--- src/rtl/rr_chan_mux_pkg.sv ---
// Shared types and helpers for the round-robin channel mux and its arbiter.
package rr_chan_mux_pkg;

  localparam int DEF_N_CH   = 8;
  localparam int DEF_DATA_W = 8;

  typedef enum logic {
    EMPTY = 1'b0,
    FULL  = 1'b1
  } state_t;

  // Explicit wrap keeps the pointer in range when n is not a power of two.
  function automatic int next_ptr(input int g, input int n);
    return (g == n - 1) ? 0 : g + 1;
  endfunction

endpackage

--- src/rtl/rr_arbiter.sv ---
// Combinational rotating-priority encoder: first set req bit at or after ptr,
// wrapping from N_CH-1 back to 0.
module rr_arbiter
  import rr_chan_mux_pkg::*;
#(
  parameter  int N_CH = DEF_N_CH,
  localparam int CH_W = $clog2(N_CH)
) (
  input  logic [N_CH-1:0] req,
  input  logic [CH_W-1:0] ptr,
  output logic [CH_W-1:0] grant_idx,
  output logic            any
);

  logic [2*N_CH-1:0] rot;

  // Rotated view: rot[k] is the request of channel (ptr + k) mod N_CH.
  assign rot = {req, req} >> ptr;

  always_comb begin
    int idx;
    grant_idx = '0;
    any       = 1'b0;
    idx       = 0;
    for (int k = N_CH - 1; k >= 0; k--) begin
      if (rot[k]) begin
        idx = int'(ptr) + k;
        if (idx >= N_CH) idx = idx - N_CH;
        grant_idx = CH_W'(idx);
        any       = 1'b1;
      end
    end
  end

endmodule

--- src/rtl/rr_chan_mux.sv ---
// N-channel to 1 valid/ready mux with round-robin arbitration and a registered
// output word. Define RR_CHAN_MUX_PRIO0_EN to give channel 0 strict priority.
//
// state | meaning
// EMPTY | output register holds no word, out_valid low
// FULL  | output register holds a word, out_valid high
module rr_chan_mux
  import rr_chan_mux_pkg::*;
#(
  parameter  int N_CH   = DEF_N_CH,
  parameter  int DATA_W = DEF_DATA_W,
  localparam int CH_W   = $clog2(N_CH)
) (
  input  logic                     clk,
  input  logic                     rst,
  input  logic [N_CH-1:0]          in_valid,
  input  logic [N_CH*DATA_W-1:0]   in_data,
  output logic [N_CH-1:0]          in_ready,
  output logic                     out_valid,
  output logic [DATA_W-1:0]        out_data,
  output logic [CH_W-1:0]          out_ch,
  input  logic                     out_ready
);

  state_t            state_q, state_d;
  logic [CH_W-1:0]   rr_ptr;
  logic [CH_W-1:0]   arb_g, g;
  logic              arb_any, any;
  logic              accept, in_fire, out_fire, ptr_upd;
  logic [DATA_W-1:0] sel_data;

  rr_arbiter #(.N_CH(N_CH)) u_arb (
    .req       (in_valid),
    .ptr       (rr_ptr),
    .grant_idx (arb_g),
    .any       (arb_any)
  );

`ifdef RR_CHAN_MUX_PRIO0_EN
  // Channel 0 overrides rotation and leaves the pointer where it was.
  assign g       = in_valid[0] ? '0 : arb_g;
  assign any     = in_valid[0] | arb_any;
  assign ptr_upd = in_fire & ~in_valid[0];
`else
  assign g       = arb_g;
  assign any     = arb_any;
  assign ptr_upd = in_fire;
`endif

  assign out_valid = (state_q == FULL);
  assign accept    = ~out_valid | out_ready;
  assign in_fire   = accept & any & ~rst;
  assign out_fire  = out_valid & out_ready;
  assign in_ready  = in_fire ? (N_CH'(1) << g) : '0;

  always_comb begin
    sel_data = '0;
    for (int i = 0; i < N_CH; i++) begin
      if (g == CH_W'(i)) sel_data = in_data[i*DATA_W +: DATA_W];
    end
  end

  always_comb begin
    state_d = state_q;
    case (state_q)
      EMPTY:   if (in_fire) state_d = FULL;
      FULL:    if (out_fire && !in_fire) state_d = EMPTY;
      default: state_d = EMPTY;
    endcase
  end

  always_ff @(posedge clk) begin
    if (rst) state_q <= EMPTY;
    else     state_q <= state_d;
  end

  always_ff @(posedge clk) begin
    if (rst) begin
      out_data <= '0;
      out_ch   <= '0;
      rr_ptr   <= '0;
    end else if (in_fire) begin
      out_data <= sel_data;
      out_ch   <= g;
      if (ptr_upd) rr_ptr <= CH_W'(next_ptr(int'(g), N_CH));
    end
  end

endmodule
--- config.mk ---
export PLATFORM = asap7
export DESIGN_NAME = rr_chan_mux
export DESIGN_NICKNAME = d
export VERILOG_FILES = /design/src/rtl/rr_chan_mux_pkg.sv /design/src/rtl/rr_arbiter.sv /design/src/rtl/rr_chan_mux.sv
export SDC_FILE = /design/constraint.sdc
export NUM_CORES = 1
export LEC_CHECK = 0
export ABC_AREA = 1
export BUFFER_PORTS_ARGS = -buffer_cell BUFx4_ASAP7_75t_R
export CAP_MARGIN = 5
export CORE_MARGIN = 2
export CORE_UTILIZATION = 55
export CORNER = BC
export DETAILED_ROUTE_END_ITERATION = 8
export GPL_ROUTABILITY_DRIVEN = 0
export HOLD_SLACK_MARGIN = 3.0
export PLACE_DENSITY = 0.84
export RECOVER_POWER = 100
export SLEW_MARGIN = 20
export SYNTH_ARGS = -nofsm -noshare
export SYNTH_HDL_FRONTEND = slang
export SYNTH_SLANG_ARGS = --single-unit
--- constraint.sdc ---
# times in ps, capacitances in fF
create_clock -name clk -period 433 [get_ports clk]
set_input_delay 86.6 -clock clk [delete_from_list [all_inputs] [get_ports clk]]
set_output_delay 86.6 -clock clk [all_outputs]
set_load 1 [all_outputs]
--- asap7_excerpts/config.mk ---
# Some lines of asap7/config.mk
# The design's config.mk overrides what is set with ?=.
export DONT_USE_CELLS          = *x1p*_ASAP7* *xp*_ASAP7*
export DONT_USE_CELLS          += SDF* ICG*
export MIN_ROUTING_LAYER       ?= M2
export MIN_CLK_ROUTING_LAYER   ?= M4
export MAX_ROUTING_LAYER       ?= M7
--- asap7_excerpts/tech.lef ---
# Some lines of asap7/lef/asap7_tech_1x_201209.lef
LAYER M2
  TYPE ROUTING ;
  DIRECTION HORIZONTAL ;
  WIDTH 0.018 ;
  PITCH 0.045 0.036 ;
END M2
LAYER M3
  TYPE ROUTING ;
  DIRECTION VERTICAL ;
  PITCH 0.036 ;
  WIDTH 0.018 ;
END M3
LAYER M4
  TYPE ROUTING ;
  DIRECTION HORIZONTAL ;
  PITCH 0.048 ;
  WIDTH 0.024 ;
END M4
LAYER M5
  TYPE ROUTING ;
  DIRECTION VERTICAL ;
  PITCH 0.048 ;
  WIDTH 0.024 ;
END M5
LAYER M6
  TYPE ROUTING ;
  DIRECTION HORIZONTAL ;
  PITCH 0.064 ;
  WIDTH 0.032 ;
END M6
LAYER M7
  TYPE ROUTING ;
  DIRECTION VERTICAL ;
  PITCH 0.064 ;
  WIDTH 0.032 ;
  TYPE ROUTING ;
  DIRECTION VERTICAL ;
END M7
# Some lines of asap7/lef/asap7sc7p5t_28_R_1x_220121a.lef
SITE asap7sc7p5t
  CLASS CORE ;
  SIZE 0.054 BY 0.270 ;
END asap7sc7p5t
--- asap7_excerpts/setRC.tcl ---
# Some lines of asap7/setRC.tcl
# kohm/um and fF/um, for estimates until the routed wires are extracted.
set_layer_rc -layer M2 -resistance 4.62311E-02 -capacitance 1.84542E-01
set_layer_rc -layer M3 -resistance 3.63251E-02 -capacitance 1.53955E-01
set_layer_rc -layer M4 -resistance 2.03083E-02 -capacitance 1.89434E-01
set_layer_rc -layer M5 -resistance 1.93005E-02 -capacitance 1.71593E-01
set_layer_rc -layer M6 -resistance 1.18619E-02 -capacitance 1.76146E-01
set_layer_rc -layer M7 -resistance 1.25311E-02 -capacitance 1.47030E-01
set_wire_rc -signal -resistance 3.23151E-02 -capacitance 1.73323E-01
set_wire_rc -clock -resistance 5.13971E-02 -capacitance 1.44549E-01
--- asap7_excerpts/cells.lib ---
/* An excerpt, not the whole library; the values are those that the flow read. It holds, for a
   selection of cell families, the type with the most total area after synthesis of run 1. It also
   covers part of the worst setup path after synthesis of run 1. Some of that path's arcs have their
   delay table, in full. All files have the units and conditions of the first. Other cells,
   attributes and tables are omitted. */
/* asap7/lib/NLDM/asap7sc7p5t_AO_RVT_FF_nldm_211120.lib.gz */
library (asap7sc7p5t_AO_RVT_FF_nldm_211120) {
  delay_model : table_lookup;
  capacitive_load_unit (1,ff);
  leakage_power_unit : "1pW";
  time_unit : "1ps";
  voltage_unit : "1V";
  input_threshold_pct_fall : 50;
  input_threshold_pct_rise : 50;
  nom_temperature : 0;
  nom_voltage : 0.77;
  output_threshold_pct_fall : 50;
  output_threshold_pct_rise : 50;
  slew_lower_threshold_pct_fall : 10;
  slew_lower_threshold_pct_rise : 10;
  slew_upper_threshold_pct_fall : 90;
  slew_upper_threshold_pct_rise : 90;
  operating_conditions (PVT_0P77V_0C) {
    process : 1;
    temperature : 0;
    voltage : 0.77;
  }
  cell (AOI21x1_ASAP7_75t_R) {
    area : 0.11664;
    leakage_power () {
      value : 80.7926;
    }
    pin (Y) {
      direction : output;
      function : "(!A1 * !B) + (!A2 * !B)";
      max_capacitance : 23.04;
    }
    pin (A1) {
      direction : input;
      capacitance : 1.23979;
      rise_capacitance : 1.22328;
      fall_capacitance : 1.23979;
    }
    pin (A2) {
      direction : input;
      capacitance : 1.08977;
      rise_capacitance : 1.08884;
      fall_capacitance : 1.08977;
    }
    pin (B) {
      direction : input;
      capacitance : 1.24162;
      rise_capacitance : 1.24162;
      fall_capacitance : 1.23913;
    }
  }
}
/* asap7/lib/NLDM/asap7sc7p5t_OA_RVT_FF_nldm_211120.lib.gz */
library (asap7sc7p5t_OA_RVT_FF_nldm_211120) {
  lu_table_template (delay_template_7x7_x1) {
    variable_1 : input_net_transition;
    variable_2 : total_output_net_capacitance;
  }
  cell (OAI21x1_ASAP7_75t_R) {
    area : 0.11664;
    leakage_power () {
      value : 91.5746;
    }
    pin (Y) {
      direction : output;
      function : "(!A1 * !A2) + (!B)";
      max_capacitance : 46.08;
      timing () {
        related_pin : "A1";
        timing_sense : negative_unate;
        timing_type : combinational;
        cell_rise (delay_template_7x7_x1) {
          index_1 ("5, 10, 20, 40, 80, 160, 320");
          index_2 ("0.72, 1.44, 2.88, 5.76, 11.52, 23.04, 46.08");
          values ( \
            "7.6241, 9.54004, 13.247, 20.5936, 35.1885, 64.3767, 122.719", \
            "9.12952, 11.0154, 14.7337, 22.0504, 36.7651, 65.9289, 124.215", \
            "11.6419, 13.9745, 17.9575, 25.3339, 39.8842, 68.9281, 127.262", \
            "15.0582, 18.0923, 23.2044, 31.831, 46.4458, 75.3441, 133.735", \
            "19.9028, 23.8258, 30.5066, 41.588, 58.9753, 88.3953, 146.111", \
            "27.3357, 32.2726, 40.6349, 55.1452, 78.124, 113.971, 172.629", \
            "39.0794, 45.3435, 56.0742, 74.0835, 104.022, 150.002, 223.298" \
          );
        }
      }
    }
    pin (A1) {
      direction : input;
      capacitance : 1.23921;
      rise_capacitance : 1.23921;
      fall_capacitance : 1.22492;
    }
    pin (A2) {
      direction : input;
      capacitance : 1.07892;
      rise_capacitance : 1.07761;
      fall_capacitance : 1.07892;
    }
    pin (B) {
      direction : input;
      capacitance : 1.37889;
      rise_capacitance : 1.37827;
      fall_capacitance : 1.37889;
    }
  }
}
/* asap7/lib/NLDM/asap7sc7p5t_SIMPLE_RVT_FF_nldm_211120.lib.gz */
library (asap7sc7p5t_SIMPLE_RVT_FF_nldm_250407) {
  lu_table_template (delay_template_7x7) {
    variable_1 : input_net_transition;
    variable_2 : total_output_net_capacitance;
  }
  cell (AND3x1_ASAP7_75t_R) {
    area : 0.08748;
    cell_leakage_power : 64.4823;
    leakage_power () {
      value : 64.4823;
    }
    pin (Y) {
      direction : output;
      function : "(A * B * C)";
      max_capacitance : 46.08;
    }
    pin (A) {
      direction : input;
      capacitance : 0.653322;
      rise_capacitance : 0.652422;
      fall_capacitance : 0.653322;
    }
    pin (B) {
      direction : input;
      capacitance : 0.612447;
      rise_capacitance : 0.612447;
      fall_capacitance : 0.601276;
    }
    pin (C) {
      direction : input;
      capacitance : 0.645417;
      rise_capacitance : 0.645417;
      fall_capacitance : 0.633478;
    }
  }
  cell (NAND2x2_ASAP7_75t_R) {
    area : 0.1458;
    pin (Y) {
      direction : output;
      function : "(!A) + (!B)";
      max_capacitance : 92.16;
      timing () {
        related_pin : "B";
        timing_sense : negative_unate;
        timing_type : combinational;
        cell_fall (delay_template_7x7) {
          index_1 ("5, 10, 20, 40, 80, 160, 320");
          index_2 ("1.44, 2.88, 5.76, 11.52, 23.04, 46.08, 92.16");
          values ( \
            "5.19586, 6.74077, 9.7204, 15.5943, 27.2733, 50.5912, 97.2108", \
            "6.33679, 8.18775, 11.2237, 17.1119, 28.8092, 52.1383, 98.758", \
            "7.66387, 10.1078, 13.9841, 20.1783, 31.9038, 55.2383, 101.869", \
            "9.16517, 12.4305, 17.5801, 25.558, 38.0818, 61.4642, 108.167", \
            "10.6479, 14.888, 21.7986, 32.4248, 48.6971, 73.8867, 120.57", \
            "11.4928, 17.1735, 26.2761, 40.5253, 62.1803, 94.8745, 145.462", \
            "10.3385, 17.9382, 30.049, 48.7805, 77.8976, 121.511, 187.362" \
          );
        }
      }
    }
    pin (A) {
      direction : input;
      capacitance : 2.09909;
      rise_capacitance : 2.09909;
      fall_capacitance : 2.03619;
    }
    pin (B) {
      direction : input;
      capacitance : 2.22176;
      rise_capacitance : 2.21795;
      fall_capacitance : 2.22176;
    }
  }
  cell (NAND3x1_ASAP7_75t_R) {
    area : 0.16038;
    cell_leakage_power : 109.163;
    leakage_power () {
      value : 109.163;
    }
    pin (Y) {
      direction : output;
      function : "(!A) + (!B) + (!C)";
      max_capacitance : 46.08;
    }
    pin (A) {
      direction : input;
      capacitance : 1.42068;
      rise_capacitance : 1.41627;
      fall_capacitance : 1.42068;
    }
    pin (B) {
      direction : input;
      capacitance : 1.38196;
      rise_capacitance : 1.38196;
      fall_capacitance : 1.33708;
    }
    pin (C) {
      direction : input;
      capacitance : 1.33341;
      rise_capacitance : 1.33341;
      fall_capacitance : 1.28371;
    }
  }
  cell (OR3x1_ASAP7_75t_R) {
    area : 0.08748;
    pin (Y) {
      direction : output;
      function : "(A) + (B) + (C)";
      max_capacitance : 46.08;
      timing () {
        related_pin : "B";
        timing_sense : positive_unate;
        timing_type : combinational;
        cell_fall (delay_template_7x7) {
          index_1 ("5, 10, 20, 40, 80, 160, 320");
          index_2 ("0.72, 1.44, 2.88, 5.76, 11.52, 23.04, 46.08");
          values ( \
            "19.2169, 21.7814, 26.0397, 33.4254, 47.1044, 73.8192, 127.044", \
            "20.2748, 22.8326, 27.0857, 34.4821, 48.1633, 74.8882, 128.115", \
            "22.4748, 25.0305, 29.2927, 36.6892, 50.3726, 77.0935, 130.352", \
            "25.9875, 28.6273, 33.0291, 40.5594, 54.3197, 81.0686, 134.302", \
            "31.447, 34.216, 38.7115, 46.3394, 60.2711, 87.1582, 140.417", \
            "40.3625, 43.3191, 47.9924, 55.8124, 69.782, 96.7108, 150.181", \
            "54.7927, 58.0733, 63.2417, 71.4313, 85.6963, 112.686, 165.906" \
          );
        }
      }
    }
    pin (A) {
      direction : input;
      capacitance : 0.653695;
      rise_capacitance : 0.653695;
      fall_capacitance : 0.652467;
    }
    pin (B) {
      direction : input;
      capacitance : 0.613187;
      rise_capacitance : 0.60146;
      fall_capacitance : 0.613187;
    }
    pin (C) {
      direction : input;
      capacitance : 0.646268;
      rise_capacitance : 0.633163;
      fall_capacitance : 0.646268;
    }
  }
}
/* asap7/lib/NLDM/asap7sc7p5t_SEQ_RVT_FF_nldm_220123.lib */
library (asap7sc7p5t_SEQ_RVT_FF_nldm_220123) {
  cell (DFFHQNx1_ASAP7_75t_R) {
    area : 0.2916;
    leakage_power () {
      value : 150.698;
    }
    pin (QN) {
      direction : output;
      function : "IQN";
      max_capacitance : 46.08;
    }
    pin (CLK) {
      direction : input;
      capacitance : 0.52201;
      rise_capacitance : 0.517449;
      fall_capacitance : 0.52201;
    }
    pin (D) {
      direction : input;
      capacitance : 0.62135;
      rise_capacitance : 0.62135;
      fall_capacitance : 0.619256;
    }
    ff (IQN,IQNN) {
      clocked_on : "CLK";
      next_state : "!D";
    }
  }
}
Cells and area after synthesis of run 1, for the excerpt's cell types
Cells by type: NAND3x1 (number 53, total area 8.500 um2); AOI21x1 (number 48, total area 5.599 um2); DFFHQNx1 (number 15, total area 4.374 um2); OAI21x1 (number 33, total area 3.849 um2); AND3x1 (number 21, total area 1.837 um2); NAND2x2 (number 10, total area 1.458 um2); OR3x1 (number 1, total area 0.087 um2); types not in the excerpt (22) (number 203, total area 18.269 um2); all cells (number 384, total area 43.973 um2).

Slew, load and delay along the worst setup path after synthesis of run 1
Ideal clock, no wire load.

Path kind: input port to output port. Input arrival: 86.6 ps.

Arcs: NAND2x1 (timing arc B->Y, edge in and out fall->rise, slew at the input 0.0 ps, load capacitance 2.45 fF, arc delay 9.5 ps); AOI21x1 (timing arc A1->Y, edge in and out rise->fall, slew at the input 20.2 ps, load capacitance 2.45 fF, arc delay 14.1 ps); OAI21x1 (timing arc A1->Y, edge in and out fall->rise, slew at the input 18.2 ps, load capacitance 3.45 fF, arc delay 18.8 ps); NAND2x2 (timing arc B->Y, edge in and out rise->fall, slew at the input 27.2 ps, load capacitance 7.55 fF, arc delay 17.4 ps); NOR2x2 (timing arc A->Y, edge in and out fall->rise, slew at the input 24.0 ps, load capacitance 4.21 fF, arc delay 14.5 ps); INVx1 (timing arc A->Y, edge in and out rise->fall, slew at the input 18.5 ps, load capacitance 1.69 fF, arc delay 10.5 ps); OR3x1 (timing arc B->Y, edge in and out fall->fall, slew at the input 12.8 ps, load capacitance 1.17 fF, arc delay 22.5 ps); AND2x2 (timing arc A->Y, edge in and out fall->fall, slew at the input 10.8 ps, load capacitance 0.63 fF, arc delay 15.5 ps); OA21x2 (timing arc B->Y, edge in and out fall->fall, slew at the input 5.4 ps, load capacitance 0.69 fF, arc delay 11.5 ps); BUFx3 (timing arc A->Y, edge in and out fall->fall, slew at the input 6.5 ps, load capacitance 6.03 fF, arc delay 17.2 ps); BUFx2 (timing arc A->Y, edge in and out fall->fall, slew at the input 13.2 ps, load capacitance 7.15 fF, arc delay 23.7 ps); NAND2x1 (timing arc B->Y, edge in and out fall->rise, slew at the input 20.7 ps, load capacitance 2.33 fF, arc delay 15.7 ps); NOR2x1 (timing arc B->Y, edge in and out rise->fall, slew at the input 21.3 ps, load capacitance 1.00 fF, arc delay 10.0 ps).

Arrival time: 287.6 ps. Data required time: 346.4 ps. Slack: 58.8 ps.

==> results.yml, run 1 <==
floorplanning:
  start_util: 0.575
  rows: 32
  io_pins: 95
  die_area_um2: 167
  die_w_um: 12.9
  die_y_um: 12.9
  coreArea_um2: 76.5
detailed_routing:
  route.m4.wl_um: 123
  ant_nets: 0
  vias: 3695
  wl_m3_um: 541
  wl_per_cell_um: 2.11
  wirelength_mm: 1.15
  dr.pass1.iters: 3
  drt_iter0_markers: 75
  vias_per_cell: 6.78
  highest_layer: "M5"
  drc: 0
  m2_length_um: 386
synthesis:
  synth_nets: 459
  yosysUniqueCellTypes: 29
  netlist_instances: 384
  synth_common_cells: "NAND2x1, NAND3x1, AOI21x1"
  syn-mean-instance-area_um2: 0.115
  synth-seq-cells: 15
  synth_top_area_share: 0.193
  synth_area_leaders: "NAND3x1, AOI21x1, NAND2x1, DFFHQNx1, OAI21x1"
  ys_async_sr_fraction: 0
  synth-warning-count: 1
  syn-cell-area_um2: 44.0
  synth_area_leader_cell: "NAND3x1"
  yosysSeqAreaShare: 0.0995
  yosysMostFrequentCell: "NAND2x1"
  synth_ff_type: "DFFHQNx1"
cts:
  cts_buffers: 3
  cts.htree.levels: 1
  root_buffer: "BUFx2"
  cts_tree: "built"
  clk_pin_slew_ps: 20
  clock_path_buffers: 2
  ctsHoldBuffers: 0
  clock-sinks: 15
  clk_latency_ps: 31
worst_setup_path:
  r2r_start: "rr_ptr[0]"
  crit_path_start_kind: "flip-flop"
  arrival_ps: 337
  cp_max_fo: 14
  required_ps: 346
  critical_path_class: "reg2out"
  critPathCaptureType: "output pin"
  timing.critical_path.from: "rr_ptr[0]"
global_route:
  grt_start_max_net_pins: 31
  overflow: 0
  grt_pass1_wl_mm: 1.77
  track_usage: 0.0808
  grt_pass1_vias: 3511
timing:
  setup_viol: 0
  rsz0062_at_grt: "no"
  final-hold-violation-count: 0
  slew_headroom: 0.563
  worst_slew_pin_slew_ps: 140
  tns_ps: 0
  finalCriticalPeriod_ps: 423
  max_freq_mhz: 2360
  timing.clock.skew_ps: 2.12
  period_share: 0.978
  maxSlewViolCount: 0
power:
  leakage_nw: 34.9
  powerDensity_nw_per_um2: 23600
  vdd_drop_max_mv: 9.63
finish:
  fin_nets: 557
  n_antenna_cell: 0
  finalInstanceArea_um2: 55.4
  drive_above_1_share: 0.343
  syn_to_final_growth_pct: 25.9
  final_util: 0.724
job:
  max-cap-violations: 0
hold_path:
  hp-class: "reg2reg"
  hold_start: "out_data[4]"
placement:
  hpwl_um: 958
  numPortBuffers: 94
  postPlaceCellArea_um2: 53.5
status:
  status: "completed"
critical path, cell delays in order (launching register included):
cell and delay, ps:
DFFHQNx1 43, BUFx10 24, INVx11 13, BUFx3 18
NAND2x1 9, AOI21x1 11, OAI21x1 12, NAND2x2 19
NOR2x1 13, OA21x2 20, NOR2x1 13, INVx2 8
NAND2x2 13, NOR3x1 17, AND2x4 22, AND2x2 16
BUFx4 18
placed cells by master, fill, tap and decap left out, drive strengths merged, types with 10 or more instances in the layout:
cell type,n
BUF,125
NAND2,71
NAND3,53
AOI21,48
INV,47
OAI21,33
AND3,21
NOR2,16
AO21,15
DFFHQN,15
NOR3,10
kinds of logic after synthesis:
family          share of synthesized area
simple gates                        0.484
xor+xnor                           0.0109
compound gates                      0.283
buf+inv                             0.122
flops                              0.0995
final timing paths:
path / endpoint / cells after the start / slack [ps]
worst max-delay path: in_ready[1] / 16 / 10
worst min-delay path: out_data[4] / 2 / 46
worst max register to register: out_data[3] / 18 / 51
worst min register to register: out_data[4] / 2 / 46
registers in the layout, summed over array words and instances (netlist names):
name	flops
out_data	8
out_ch	3
rr_ptr	3
out_valid	1
what timing repair did:
action | CTS | global route
resized for setup | 3 | 8
setup endpoints to repair | 7 | 8
cloned | 0 | 1
setup buffers | 2 | 11
pin swaps | 2 | 3
report_power, final:
| group | total (mW) | leakage [nW] | internal [mW] | switching [mW] |
|---|---|---|---|---|
| Clock | 0.0289 | 0.174 | 0.0123 | 0.0166 |
| Sequential | 0.0985 | 2.39 | 0.0879 | 0.0107 |
| Combinational | 1.18 | 32.3 | 0.421 | 0.756 |
layout make-up:
type,instances,area [µm²]
fill,414,21.1
clock buffer,4,0.292
multi-input combinational,294,34.5
inverter,47,2.29
tap,64,1.87
timing repair buffer,121,12.1
sequential,15,4.37
layer usage:
layer  vias up  track usage
M1        1472            -
M2        1912        0.172
M3         245        0.164
M4          66       0.0169
M5           0       0.0397
M6           0            0
M7           -            0
per-stage QoR:
stage | hold slack, ps | cells | power, mW | worst slack, ps
final | 45.6 | 545 | 1.30 | 9.62
after detailed placement | 45.5 | 527 | 1.24 | 18.0
after floorplan | 44.1 | 384 | 1.14 | 58.8
after CTS | 45.9 | 533 | 1.28 | 4.54
after global routing | 47.7 | 545 | 1.36 | 0.587
after global placement | 45.2 | 527 | 1.22 | 21.9
Note: power is estimated with default switching activity, not from simulation.
==> inputs of run 2 (changes only) <==
- CORE_UTILIZATION: 55 -> 50
- MAX_ROUTING_LAYER: default -> M5
- PLACE_DENSITY: 0.84 -> 0.77
==> run 2 against run 1 <==
First-iteration DRC count down 5.3%; maximum frequency grew 0.45%; critical path type unchanged; sequential power about the same; routed wire length rose by 0.35%.
==> results.yml, run 2 (synthesis gave the netlist of run 1 again) <==
status:
  status: "completed"
cts:
  clk_latency_ps: 33
  cts_tree: "built"
  root_buffer: "BUFx2"
  clock-sinks: 15
  clock_path_buffers: 2
  ctsHoldBuffers: 0
  cts.htree.levels: 1
  clk_pin_slew_ps: 22
  cts_buffers: 3
global_route:
  grt_pass1_vias: 3396
  grt_pass1_wl_mm: 1.81
  track_usage: 0.100
  overflow: 0
  grt_start_max_net_pins: 29
detailed_routing:
  drt_iter0_markers: 71
  wirelength_mm: 1.15
  vias_per_cell: 6.72
  dr.pass1.iters: 2
  ant_nets: 0
  wl_per_cell_um: 2.13
  drc: 0
  vias: 3644
timing:
  final-hold-violation-count: 0
  period_share: 0.973
  slew_headroom: 0.581
  finalCriticalPeriod_ps: 421
  timing.clock.skew_ps: 2.97
  worst_slew_pin_slew_ps: 134
  setup_viol: 0
  max_freq_mhz: 2370
  maxSlewViolCount: 0
  fin_worst_hold_slack_ps: 45.8
  tns_ps: 0
  rsz0062_at_grt: "no"
  layout_setup_ws_ps: 11.5
finish:
  final_common_cell: "BUFx4"
  reg_top3: "out_data: 8 flops, out_ch: 3 flops, rr_ptr: 3 flops"
  n_antenna_cell: 0
  fillCellCount: 492
  syn_to_final_growth_pct: 24.5
  largest_reg_flops: 8
  max_flop_register: "out_data"
  mostFrequentLayoutCells: "BUFx4, NAND2x1, NAND3x1"
  final_cell_count_no_fill: 542
  drive_above_1_share: 0.329
  finalInstanceArea_um2: 54.7
  fin_nets: 550
worst_setup_path:
  cp_max_fo: 8
  crit_path_start_kind: "flip-flop"
  critical_path_class: "reg2out"
  critPathCaptureType: "output pin"
  arrival_ps: 335
  required_ps: 346
power:
  powerDensity_nw_per_um2: 23700
  leakage_nw: 34.2
  vdd_drop_max_mv: 8.24
floorplanning:
  die_w_um: 13.4
  coreArea_um2: 85.3
  die_y_um: 13.4
  start_util: 0.516
  die_area_um2: 179
  rows: 34
  io_pins: 95
placement:
  numPortBuffers: 94
  dp_slack_ps: 23.7
  postPlaceCellArea_um2: 53.5
  placed_cells: 531
  hpwl_um: 976
job:
  max-cap-violations: 0
hold_path:
  hp-class: "reg2reg"
run 2: cell type report:
| class | instances | area, µm² | share of cell area |
|---|---|---|---|
| clock buffers | 4 | 0.452 | 0.00826 |
| multi-input cells | 294 | 34.2 | 0.626 |
| flip-flops and latches | 15 | 4.39 | 0.0802 |
| repair buffers | 114 | 11.5 | 0.210 |
| well taps | 68 | 1.98 | 0.0362 |
| inverters | 47 | 2.20 | 0.0402 |
run 2: worst max-delay path, stage by stage (launching register included):
cell	delay, ps
DFFHQNx2	58
BUFx4f	27
NAND2x2	15
AOI21x1	14
OAI21x1	14
NAND2x1	19
NOR2x1	19
OAI21x1	13
NAND2x1	14
NAND2x1	12
NAND2x2	13
NOR3x1	17
AND2x2	26
AND2x2	18
BUFx4	18
run 2: per-layer routing:
layer | wire length (µm) | vias to the layer above | share of wire | global-route usage
M7 | 0 | - | 0 | -
M3 | 525 | 229 | 0.46 | 0.145
M1 | - | 1457 | - | -
M5 | 86 | 0 | 0.075 | 0.0332
M2 | 418 | 1884 | 0.36 | 0.174
M4 | 122 | 74 | 0.11 | 0.0232
M6 | 0 | 0 | 0 | -
run 2: what timing repair did:
| item | CTS | global route |
|---|---|---|
| resized for setup | 1 | 3 |
| setup buffers | 0 | 7 |
| cloned | 0 | 0 |
| pin swaps | 0 | 1 |
| endpoints found under the setup margin | 5 | 7 |
run 2: path summary, 6_finish.rpt:
path	cells past startpoint	to	slack, ps	start
setup / recovery	14	in_ready[1]	12	rr_ptr[0]
hold / removal	2	out_data[3]	46	out_data[3]
setup reg to reg	17	out_data[2]	52	rr_ptr[0]
hold reg to reg	2	out_data[3]	46	out_data[3]
run 2: metrics by stage:
stage / power (mW) / util
2_1_floorplan: 1.14 / -
3_3_place_gp: 1.22 / 0.628
3_5_place_dp: 1.23 / 0.628
4_1_cts: 1.27 / 0.633
5_1_grt: 1.35 / 0.642
6_report: 1.29 / 0.642
run 2: where the power goes:
group          switching [mW]  internal, mW  total [mW]
Sequential             0.0133        0.0882       0.101
Combinational           0.749         0.401        1.15
Clock                  0.0186        0.0249      0.0435
Total                   0.780         0.514        1.29
==> inputs of run 3 (changes only) <==
- GPL_TIMING_DRIVEN: default -> 0
==> run 3 against run 2 <==
Maximum frequency grew 0.28%; clock skew fell by 0.50 ps; die area is the same; critical path depth grew 2; utilization is 3.5 points higher; hold slack hardly changed; final cell count rose by 4.4%; global-route usage increased by 0.15 points; first-iteration DRC count down 1.4%; via count grew 3.0%.
==> results.yml, run 3 (synthesis gave the netlist of run 1 again) <==
detailed_routing:
  vias_per_cell: 6.63
  drc: 0
  wl_per_cell_um: 2.10
  route.m4.wl_um: 111
  dr.pass1.iters: 2
  drt_iter0_markers: 70
  ant_nets: 0
  m2_length_um: 438
  vias: 3754
  wirelength_mm: 1.19
  wl_m3_um: 534
floorplanning:
  io_pins: 95
  die_area_um2: 179
  die_w_um: 13.4
  die_y_um: 13.4
  coreArea_um2: 85.3
  start_util: 0.516
  rows: 34
timing:
  max_freq_mhz: 2380
  setup_viol: 0
  fin_worst_hold_slack_ps: 45.9
  rsz0062_at_grt: "no"
  layout_setup_ws_ps: 12.7
  period_share: 0.971
  maxSlewViolCount: 0
  timing.clock.skew_ps: 2.47
  worst_slew_pin_slew_ps: 45.2
  slew_headroom: 0.859
  finalCriticalPeriod_ps: 420
  final-hold-violation-count: 0
cts:
  cts.htree.levels: 1
  clock-sinks: 15
  root_buffer: "BUFx2"
  clk_pin_slew_ps: 21
  clk_latency_ps: 33
  cts_tree: "built"
  clock_path_buffers: 2
  cts_buffers: 3
  ctsHoldBuffers: 0
finish:
  syn_to_final_growth_pct: 31.3
  multi_input_area_um2: 34.3
  n_antenna_cell: 0
  fin_nets: 574
  seqCellArea_um2: 4.37
  largest_reg_flops: 8
  drive_above_1_share: 0.361
  mostFrequentLayoutCells: "BUFx4, NAND2x1, NAND3x1"
  finalInstanceArea_um2: 57.8
  final_common_cell: "BUFx4"
  fillCellCount: 496
  reg_top3: "out_data: 8 flops, out_ch: 3 flops, rr_ptr: 3 flops"
  max_flop_register: "out_data"
worst_setup_path:
  cp_common_cell: "BUFx6f"
  timing.critical_path.from: "rr_ptr[0]"
  critical_path_class: "reg2out"
  required_ps: 346
  rr_endpoint: "rr_ptr[2]"
  r2r_start: "rr_ptr[0]"
  critPathCaptureType: "output pin"
  r2r_cells: 16
  critPathBufInv: 6
  r2r_setup_slack_ps: 105
  arrival_ps: 334
  cp_max_fo: 10
  crit_path_start_kind: "flip-flop"
  crit_family: "buffers and inverters"
  critPathSlowestCell: "DFFHQNx1"
  path_depth: 16
  crit_path_end: "in_ready[2]"
  cpPeakStageDelay_ps: 40
  crit_chain: "BUFx6f > INVx5 > BUFx6f > NAND2x1 > AOI21x1 > OAI21x1 > NAND2x2 > NOR2x1 > OA21x2 > NOR2x1 > AOI21x1 > AOI21x1 > BUFx6f > BUFx6f > AND3x1 > BUFx4"
hold_path:
  hp-class: "reg2reg"
global_route:
  track_usage: 0.102
  grt_start_max_net_pins: 13
  grt_pass1_wl_mm: 1.82
  grt_pass1_vias: 3462
  overflow: 0
placement:
  postPlaceCellArea_um2: 55.5
  hpwl_mm: 1.01
  dp_slack_ps: -2.38
  numPortBuffers: 94
status:
  status: "completed"
job:
  max-cap-violations: 0
run 3: cell type report:
class / count / share of cell area
multi-input cells: 294 / 0.594
clock buffers: 4 / 0.00783
flip-flops and latches: 15 / 0.0757
repair buffers: 111 / 0.192
inverters: 47 / 0.0384
plain buffers: 27 / 0.0578
well taps: 68 / 0.0343
run 3: how the worst min path moves through the flow:
stage | start | slack (ps) | to | cells past startpoint
2_1_floorplan | out_data[0] | 44 | out_data[0] | 2
3_3_place_gp | out_data[0] | 45 | out_data[0] | 2
3_5_place_dp | out_data[3] | 46 | out_data[3] | 2
4_1_cts | out_data[3] | 46 | out_data[3] | 2
5_1_grt | out_data[0] | 47 | out_data[0] | 2
6_report | out_data[3] | 46 | out_data[3] | 2
run 3: metrics by stage:
stage                     utilization  TNS [ps]  cells
final                           0.677         0    566
after global routing            0.677         0    566
after CTS                       0.656         0    549
after detailed placement        0.652     -5.29    546
after global placement          0.652         0    546
after floorplan                     -         0    384
run 3: worst register-to-register path: stages, from the launching register on:
cell      delay (ps)
DFFHQNx1          40
BUFx6f            18
BUFx12f           18
NAND2x2           15
AOI21x1           12
OAI21x1           16
NAND2x2           16
NOR2x2            16
INVx1             13
OR3x1             26
AND2x2            17
OA21x2            12
BUFx3             18
INVx3             21
BUFx2             30
AND3x1            23
AO21x1            12
run 3: routing by layer:
metal,track usage,part of all wire
M2,0.176,0.37
M3,0.148,0.45
M4,0.0176,0.094
M5,0.0407,0.086
M6,-,0
M7,-,0
run 3: repair_timing:
action / CTS / global route
endpoints found under the hold margin: 0 / 0
setup endpoints to repair: 4 / 8
gates cloned: 0 / 0
resized for setup: 1 / 8
pin swaps: 0 / 7
setup buffers: 0 / 17
Power of run 3 is not shown: default switching activity piles up to over one toggle a cycle in this logic, so the estimate is an artifact.
